$ cat src/rtl/dmem_pkg.sv
// Shared definitions for the pipeline data memory.
//   state_e           controller state: CLEAR sweeps zeros into every word, READY serves requests
//   DefaultDataWidth  default word width in bits
//   DefaultAddrLine   default address bus width
package dmem_pkg;

    typedef enum logic {
        CLEAR = 1'b0,
        READY = 1'b1
    } state_e;

    localparam int unsigned DefaultDataWidth = 8;
    localparam int unsigned DefaultAddrLine  = 8;

endpackage

$ cat src/rtl/data_memory_sync_if.sv
// Request/response bundle between the MEM stage and the data memory.
//   write_data  store data                  (master -> slave)
//   address     word address                (master -> slave)
//   mem_write   store request               (master -> slave)
//   mem_read    load request                (master -> slave)
//   read_data   registered load data        (slave -> master)
//   read_valid  read_data holds a result    (slave -> master)
//   busy        clear sweep in progress     (slave -> master)
//   addr_error  last request was out of range (slave -> master)
interface data_memory_sync_if #(
    parameter int unsigned DATA_WIDTH   = dmem_pkg::DefaultDataWidth,
    parameter int unsigned ADDRESS_LINE = dmem_pkg::DefaultAddrLine
);
    logic [DATA_WIDTH-1:0]   write_data;
    logic [ADDRESS_LINE-1:0] address;
    logic                    mem_write;
    logic                    mem_read;
    logic [DATA_WIDTH-1:0]   read_data;
    logic                    read_valid;
    logic                    busy;
    logic                    addr_error;

    modport master (
        output write_data, address, mem_write, mem_read,
        input  read_data, read_valid, busy, addr_error
    );

    modport slave (
        input  write_data, address, mem_write, mem_read,
        output read_data, read_valid, busy, addr_error
    );
endinterface

$ cat src/rtl/dmem_sram_array.sv
// Storage for the data memory: one write port, one synchronous read port, no reset.
// A read and a write to the same word in one cycle return the new data (write-first).
//   clk_i    clock
//   we_i     write enable
//   waddr_i  write address (must be < DEPTH when we_i is set)
//   wdata_i  write data
//   re_i     read enable; rdata_o holds its value otherwise
//   raddr_i  read address (must be < DEPTH when re_i is set)
//   rdata_o  registered read data
module dmem_sram_array #(
    parameter int unsigned DATA_WIDTH   = 8,
    parameter int unsigned ADDRESS_LINE = 8,
    parameter int unsigned DEPTH        = 2 ** ADDRESS_LINE
) (
    input  logic                    clk_i,
    input  logic                    we_i,
    input  logic [ADDRESS_LINE-1:0] waddr_i,
    input  logic [DATA_WIDTH-1:0]   wdata_i,
    input  logic                    re_i,
    input  logic [ADDRESS_LINE-1:0] raddr_i,
    output logic [DATA_WIDTH-1:0]   rdata_o
);

    logic [DATA_WIDTH-1:0] mem_q [DEPTH];
    logic [DATA_WIDTH-1:0] rdata_q;

    always_ff @(posedge clk_i) begin
        if (we_i) begin
            mem_q[waddr_i] <= wdata_i;
        end
        if (re_i) begin
            rdata_q <= (we_i && (waddr_i == raddr_i)) ? wdata_i : mem_q[raddr_i];
        end
    end

    assign rdata_o = rdata_q;

endmodule

$ cat src/rtl/data_memory_sync.sv
// MEM-stage data memory with registered read, write-first bypass, address range checking and a
// sequenced post-reset clear (one word per cycle) during which busy stalls the pipeline.
//   clock   single clock, all state on posedge
//   reset   synchronous, active-high; dominates every request
//   bus_io  request/response bundle (slave side): write_data, address, mem_write, mem_read in;
//           read_data, read_valid, busy, addr_error out
module data_memory_sync
    import dmem_pkg::*;
#(
    parameter int unsigned DATA_WIDTH     = DefaultDataWidth,
    parameter int unsigned ADDRESS_LINE   = DefaultAddrLine,
    parameter int unsigned DEPTH          = 2 ** ADDRESS_LINE,
    parameter bit          CLEAR_ON_RESET = 1'b1
) (
    input  logic              clock,
    input  logic              reset,
    data_memory_sync_if.slave bus_io
);

    // One extra bit so DEPTH == 2**ADDRESS_LINE is representable.
    localparam logic [ADDRESS_LINE:0]   DepthExt = (ADDRESS_LINE + 1)'(DEPTH);
    localparam logic [ADDRESS_LINE-1:0] LastPtr  = ADDRESS_LINE'(DEPTH - 1);

    state_e                  state_q, state_d;
    logic [ADDRESS_LINE-1:0] clear_ptr_q, clear_ptr_d;
    logic                    read_valid_q, read_valid_d;
    logic                    read_hit_q, read_hit_d;
    logic                    addr_error_q, addr_error_d;

    logic                    in_range;
    logic                    ram_we;
    logic [ADDRESS_LINE-1:0] ram_waddr;
    logic [DATA_WIDTH-1:0]   ram_wdata;
    logic                    ram_re;
    logic [DATA_WIDTH-1:0]   ram_rdata;

    assign in_range = {1'b0, bus_io.address} < DepthExt;

    always_comb begin
        state_d      = state_q;
        clear_ptr_d  = clear_ptr_q;
        read_valid_d = 1'b0;
        read_hit_d   = 1'b0;
        addr_error_d = 1'b0;
        ram_we       = 1'b0;
        ram_waddr    = bus_io.address;
        ram_wdata    = bus_io.write_data;
        ram_re       = 1'b0;

        case (state_q)
            CLEAR: begin
                ram_we      = !reset;
                ram_waddr   = clear_ptr_q;
                ram_wdata   = '0;
                clear_ptr_d = clear_ptr_q + 1'b1;
                if (clear_ptr_q == LastPtr) begin
                    state_d = READY;
                end
            end
            READY: begin
                if (!reset) begin
                    ram_we       = bus_io.mem_write && in_range;
                    ram_re       = bus_io.mem_read && in_range;
                    read_valid_d = bus_io.mem_read;
                    // Out-of-range reads still complete, but with zero data.
                    read_hit_d   = bus_io.mem_read && in_range;
                    addr_error_d = (bus_io.mem_read || bus_io.mem_write) && !in_range;
                end
            end
            default: state_d = READY;
        endcase
    end

    always_ff @(posedge clock) begin
        if (reset) begin
            state_q      <= CLEAR_ON_RESET ? CLEAR : READY;
            clear_ptr_q  <= '0;
            read_valid_q <= 1'b0;
            read_hit_q   <= 1'b0;
            addr_error_q <= 1'b0;
        end else begin
            state_q      <= state_d;
            clear_ptr_q  <= clear_ptr_d;
            read_valid_q <= read_valid_d;
            read_hit_q   <= read_hit_d;
            addr_error_q <= addr_error_d;
        end
    end

    dmem_sram_array #(
        .DATA_WIDTH  (DATA_WIDTH),
        .ADDRESS_LINE(ADDRESS_LINE),
        .DEPTH       (DEPTH)
    ) u_array (
        .clk_i  (clock),
        .we_i   (ram_we),
        .waddr_i(ram_waddr),
        .wdata_i(ram_wdata),
        .re_i   (ram_re),
        .raddr_i(bus_io.address),
        .rdata_o(ram_rdata)
    );

    // The array keeps its last read value; mask it so idle cycles never show stale data.
    assign bus_io.read_data  = read_hit_q ? ram_rdata : '0;
    assign bus_io.read_valid = read_valid_q;
    assign bus_io.busy       = (state_q == CLEAR);
    assign bus_io.addr_error = addr_error_q;

endmodule

$ cat src/flat_wrapper.sv
// flat-port wrapper written by rule: the top's interface ports become plain ports
module data_memory_sync_flat import dmem_pkg::*;
#(
    parameter int unsigned DATA_WIDTH     = DefaultDataWidth,
    parameter int unsigned ADDRESS_LINE   = DefaultAddrLine,
    parameter int unsigned DEPTH          = 2 ** ADDRESS_LINE,
    parameter bit          CLEAR_ON_RESET = 1'b1
)
  (clock, reset, bus_io_write_data, bus_io_address, bus_io_mem_write, bus_io_mem_read, bus_io_read_data, bus_io_read_valid, bus_io_busy, bus_io_addr_error);
  data_memory_sync_if #(.DATA_WIDTH(DATA_WIDTH), .ADDRESS_LINE(ADDRESS_LINE)) bus_io_i ();
  input  logic clock;
  input  logic reset;
  input wire logic [$bits(bus_io_i.write_data)-1:0] bus_io_write_data;
  input wire logic [$bits(bus_io_i.address)-1:0] bus_io_address;
  input wire logic [$bits(bus_io_i.mem_write)-1:0] bus_io_mem_write;
  input wire logic [$bits(bus_io_i.mem_read)-1:0] bus_io_mem_read;
  output wire logic [$bits(bus_io_i.read_data)-1:0] bus_io_read_data;
  output wire logic [$bits(bus_io_i.read_valid)-1:0] bus_io_read_valid;
  output wire logic [$bits(bus_io_i.busy)-1:0] bus_io_busy;
  output wire logic [$bits(bus_io_i.addr_error)-1:0] bus_io_addr_error;
  assign bus_io_i.write_data = bus_io_write_data;
  assign bus_io_i.address = bus_io_address;
  assign bus_io_i.mem_write = bus_io_mem_write;
  assign bus_io_i.mem_read = bus_io_mem_read;
  assign bus_io_read_data = bus_io_i.read_data;
  assign bus_io_read_valid = bus_io_i.read_valid;
  assign bus_io_busy = bus_io_i.busy;
  assign bus_io_addr_error = bus_io_i.addr_error;
  data_memory_sync #(.DATA_WIDTH(DATA_WIDTH), .ADDRESS_LINE(ADDRESS_LINE), .DEPTH(DEPTH), .CLEAR_ON_RESET(CLEAR_ON_RESET)) u_core (.clock(clock), .reset(reset), .bus_io(bus_io_i));
endmodule
$ cat config.mk
export PLATFORM = ihp-sg13g2
export DESIGN_NAME = data_memory_sync_flat
export DESIGN_NICKNAME = d
export VERILOG_FILES = /design/src/rtl/dmem_pkg.sv /design/src/rtl/data_memory_sync_if.sv /design/src/rtl/dmem_sram_array.sv /design/src/rtl/data_memory_sync.sv /design/src/flat_wrapper.sv
export SDC_FILE = /design/constraint.sdc
export NUM_CORES = 2
export LEC_CHECK = 0
export BUFFER_PORTS_ARGS = -buffer_cell sg13g2_buf_2
export CAP_MARGIN = 20
export CORE_UTILIZATION = 41
export DETAILED_ROUTE_END_ITERATION = 8
export PLACE_DENSITY = 0.62
export RECOVER_POWER = 50
export SKIP_CTS_REPAIR_TIMING = 1
export SLEW_MARGIN = 20
export SYNTH_ARGS = -nofsm -noshare
export SYNTH_HDL_FRONTEND = slang
export SYNTH_HIERARCHICAL = 1
export SYNTH_SLANG_ARGS = --single-unit
$ cat constraint.sdc
create_clock -name clock -period 2.12 [get_ports clock]
set_input_delay 0 -clock clock [delete_from_list [all_inputs] [get_ports clock]]
set_output_delay 0 -clock clock [all_outputs]
set_load 0.01 [all_outputs]
==> impl_metrics.toml <==
[floorplan]
nWellTaps = 0
core_area_um2 = 434000
die_h_um = 695
die_w_um = 695
pin_count = 31
rows = 174
initial_core_util_pct = 41.2
die_area_um2 = 483000

[synthesis]
ys_types = 40
avgSynthCellArea_um2 = 26.5
synth_comb_area_leader = "multiplexers"
synthSimpleGateAreaFrac_pct = 3.91
ys.flop_type = "dfrbpq_1"
synthXorXnorAreaFrac_pct = 0.0812
synth.area.mux_share_pct = 31.6
synthTopCellsByArea = "dfrbpq_1 (57%), mux2_1 (22%), mux4_1 (9.8%)"
synth_compound_area_share_pct = 2.22
ys_seq_elements = 2066
yosys.area.top_type_share_pct = 56.6
yosysTopAreaCell = "dfrbpq_1"
netlist_area_um2 = 179000
yosysWarnings = 5
synth_cells = 6743
ys_seq_area_share_pct = 56.6

[timing]
setup_viol = 0
final.min_clock_period_ns = 2.03
drv_fanout = 4
finalCritPeriodShare_pct = 95.7
maxSlewViolCount = 0
finClkSkew_ns = 0.0155
fin_setup_tns_ns = 0
fmax_mhz = 493
relSlewSlack_pct = 71.4
worst_slew_pin_slew_ns = 0.716
hold_viol = 0

[layout]
area_growth_pct = 20.3
drive_gt1_share_pct = 11.7
nets = 9680
final_cells = 9676
multi_input_area_um2 = 67700
seqCellArea_um2 = 101000
fillers = 22919
final_common_cell = "mux2_1"
final_cell_mix = "mux2_1 (2141), dfrbpq_1 (2066), tiehi (2066)"

[clock_tree]
cts_root_buf = "buf_16"
clk_path_buf_depth = 4
cts_made_buffers = 340
numClockSinks = 2066
cts_tree = "done"
path_clk_slew_ns = 0.03
h-tree-depth = 6
insertion_delay_ns = 0.47

[route]
wl_per_cell_um = 44.4
drt_pass1_iterations = 5
drtAntennaViolNets = 0
routed_wl_mm = 430
drc = 0
wl_metal3_mm = 197
route.metal4.wl_mm = 14.5
metal2Wirelength_mm = 218
via_per_inst = 6.31
via_count = 61061
dr.first_iter.drc_count = 3852

[run_status]
violations = "fanout limit"
status = "finished, violations left"

[grt]
grt_pass1_vias = 65033
grt.overflow.total = 0
antenna_found_initial = 9
grt_max_degree = 17
grt_pass1_wl_mm = 597
gr-usage-all-layers_pct = 11.2

[job]
maxCapViolations = 0

[placed_design]
globalplace.congestion = 0.501
dp.cells = 9306
io_buffers = 29
dp_hpwl_mm = 329

[power_and_ir_drop]
leakage_uw = 15.2
ir_drop_mv = 8.43
power_density_nw_per_um2 = 430

[worst_setup_path]
cp_max_fo = 7
critical_path_arrival_ns = 2.34
crit_required_ns = 2.43
criticalPathCategory = "flip-flop to flip-flop"
start_kind = "flip-flop"
cp-end-kind = "flip-flop"

[min_path]
hold_class = "input pin to flip-flop"
-- Yosys cell counts, types with 2 or more instances --
master    count
nor2_1      306
buf_2       254
buf_8       113
or2_1         7
nor3_1       43
nor2b_1      38
or4_1         3
mux2_1     2144
nand2b_1     94
nand3_1      59
nand4_1      15
nand2_1     162
tiehi         2
nand2_2       3
a22oi_1     158
xor2_1        3
or3_1         4
nor4_1       21
buf_4       175
a221oi_1     38
inv_2         3
and4_1       11
and3_1        6
nand3b_1      2
o21ai_1     116
nor4_2        3
nor2_2        6
a21oi_1      55
mux4_1      462
a21o_1       12
buf_16        6
buf_1       275
and2_1       50
inv_1        17
xnor2_1       7
dfrbpq_1   2066
-- flip-flops by register name (all words and copies together), names as in the netlist --
| register | cells |
|---|---|
| u_core/clear_ptr_q | 8 |
| u_core/read_hit_q | 1 |
| u_core/state_q | 1 |
| u_core/u_array/mem_q | 2048 |
| u_core/u_array/rdata_o | 8 |
-- logic make-up (layout without fill, tap and decap cells) --
family          after synthesis  after routing
buf+inv                     843           1705
other cells                   3           2074
flops                      2066           2066
mux                        2606           2606
xor+xnor                     10             10
simple gates                836            836
compound gates              379            379
-- per-layer routing --
metal	track usage [%]	up-vias	part of all wire (%)
Metal2	25.9	29189	51
Metal4	0.485	64	3.4
Metal1	-	30405	-
Metal5	0.0780	-	0.30
Metal3	18.7	1403	46
-- worst max-delay path, cell delays in order (launching register included) --
cell and delay, ns:
dfrbpq_1 0.22, buf_4 0.12, o21ai_1 0.24, buf_1 0.15, xnor2_1 0.06, nand3_1 0.07
or3_1 0.15, nand2_2 0.18, buf_8 0.13, nor4_2 0.21, nand4_1 0.21, o21ai_1 0.15
-- worst paths after layout --
kind | from | end | slack, ns | cells past startpoint
setup / recovery | u_core/state_q | u_core/u_array/rdata_o[2] | 0.09 | 11
setup reg to reg | u_core/state_q | u_core/u_array/rdata_o[2] | 0.09 | 11
hold reg to reg | u_core/u_array/mem_q[101][3] | u_core/u_array/mem_q[101][3] | 0.31 | 1
hold / removal | bus_io_write_data[2] | u_core/u_array/mem_q[208][2] | 0.20 | 3
-- metrics by stage --
step / area (um2) / setup WS, ns / total power, uW / util, % / hold WS (ns)
after global routing: 215000 / -0.00774 / 94100 / 49.5 / 0.0216
after floorplan: 194000 / 0.506 / 55600 / - / 0.0942
after detailed placement: 199000 / -0.331 / 56400 / 45.8 / 0.308
final: 215000 / 0.0911 / 92500 / 49.5 / 0.195
after CTS: 215000 / -0.0120 / 92400 / 49.5 / -0.321
after global placement: 199000 / -0.146 / 56400 / 45.8 / 0.306
-- layout make-up --
| type | instances | area share (%) |
|---|---|---|
| repair buffers | 1334 | 7.04 |
| diodes | 7 | 0.0177 |
| inverters | 20 | 0.0532 |
| tie cells | 2067 | 6.98 |
| clock buffers | 349 | 7.36 |
| multi-input cells | 3831 | 31.5 |
| flip-flops and latches | 2066 | 47.1 |
| clock inverters | 2 | 0.00844 |
-- report_power, final --
group,internal [uW],total [uW],switching (uW)
clock network,24000,36400,12400
registers,52900,53000,52.5
logic,1420,3130,1710
total,78300,92500,14200
(Power assumes the default switching activity.)
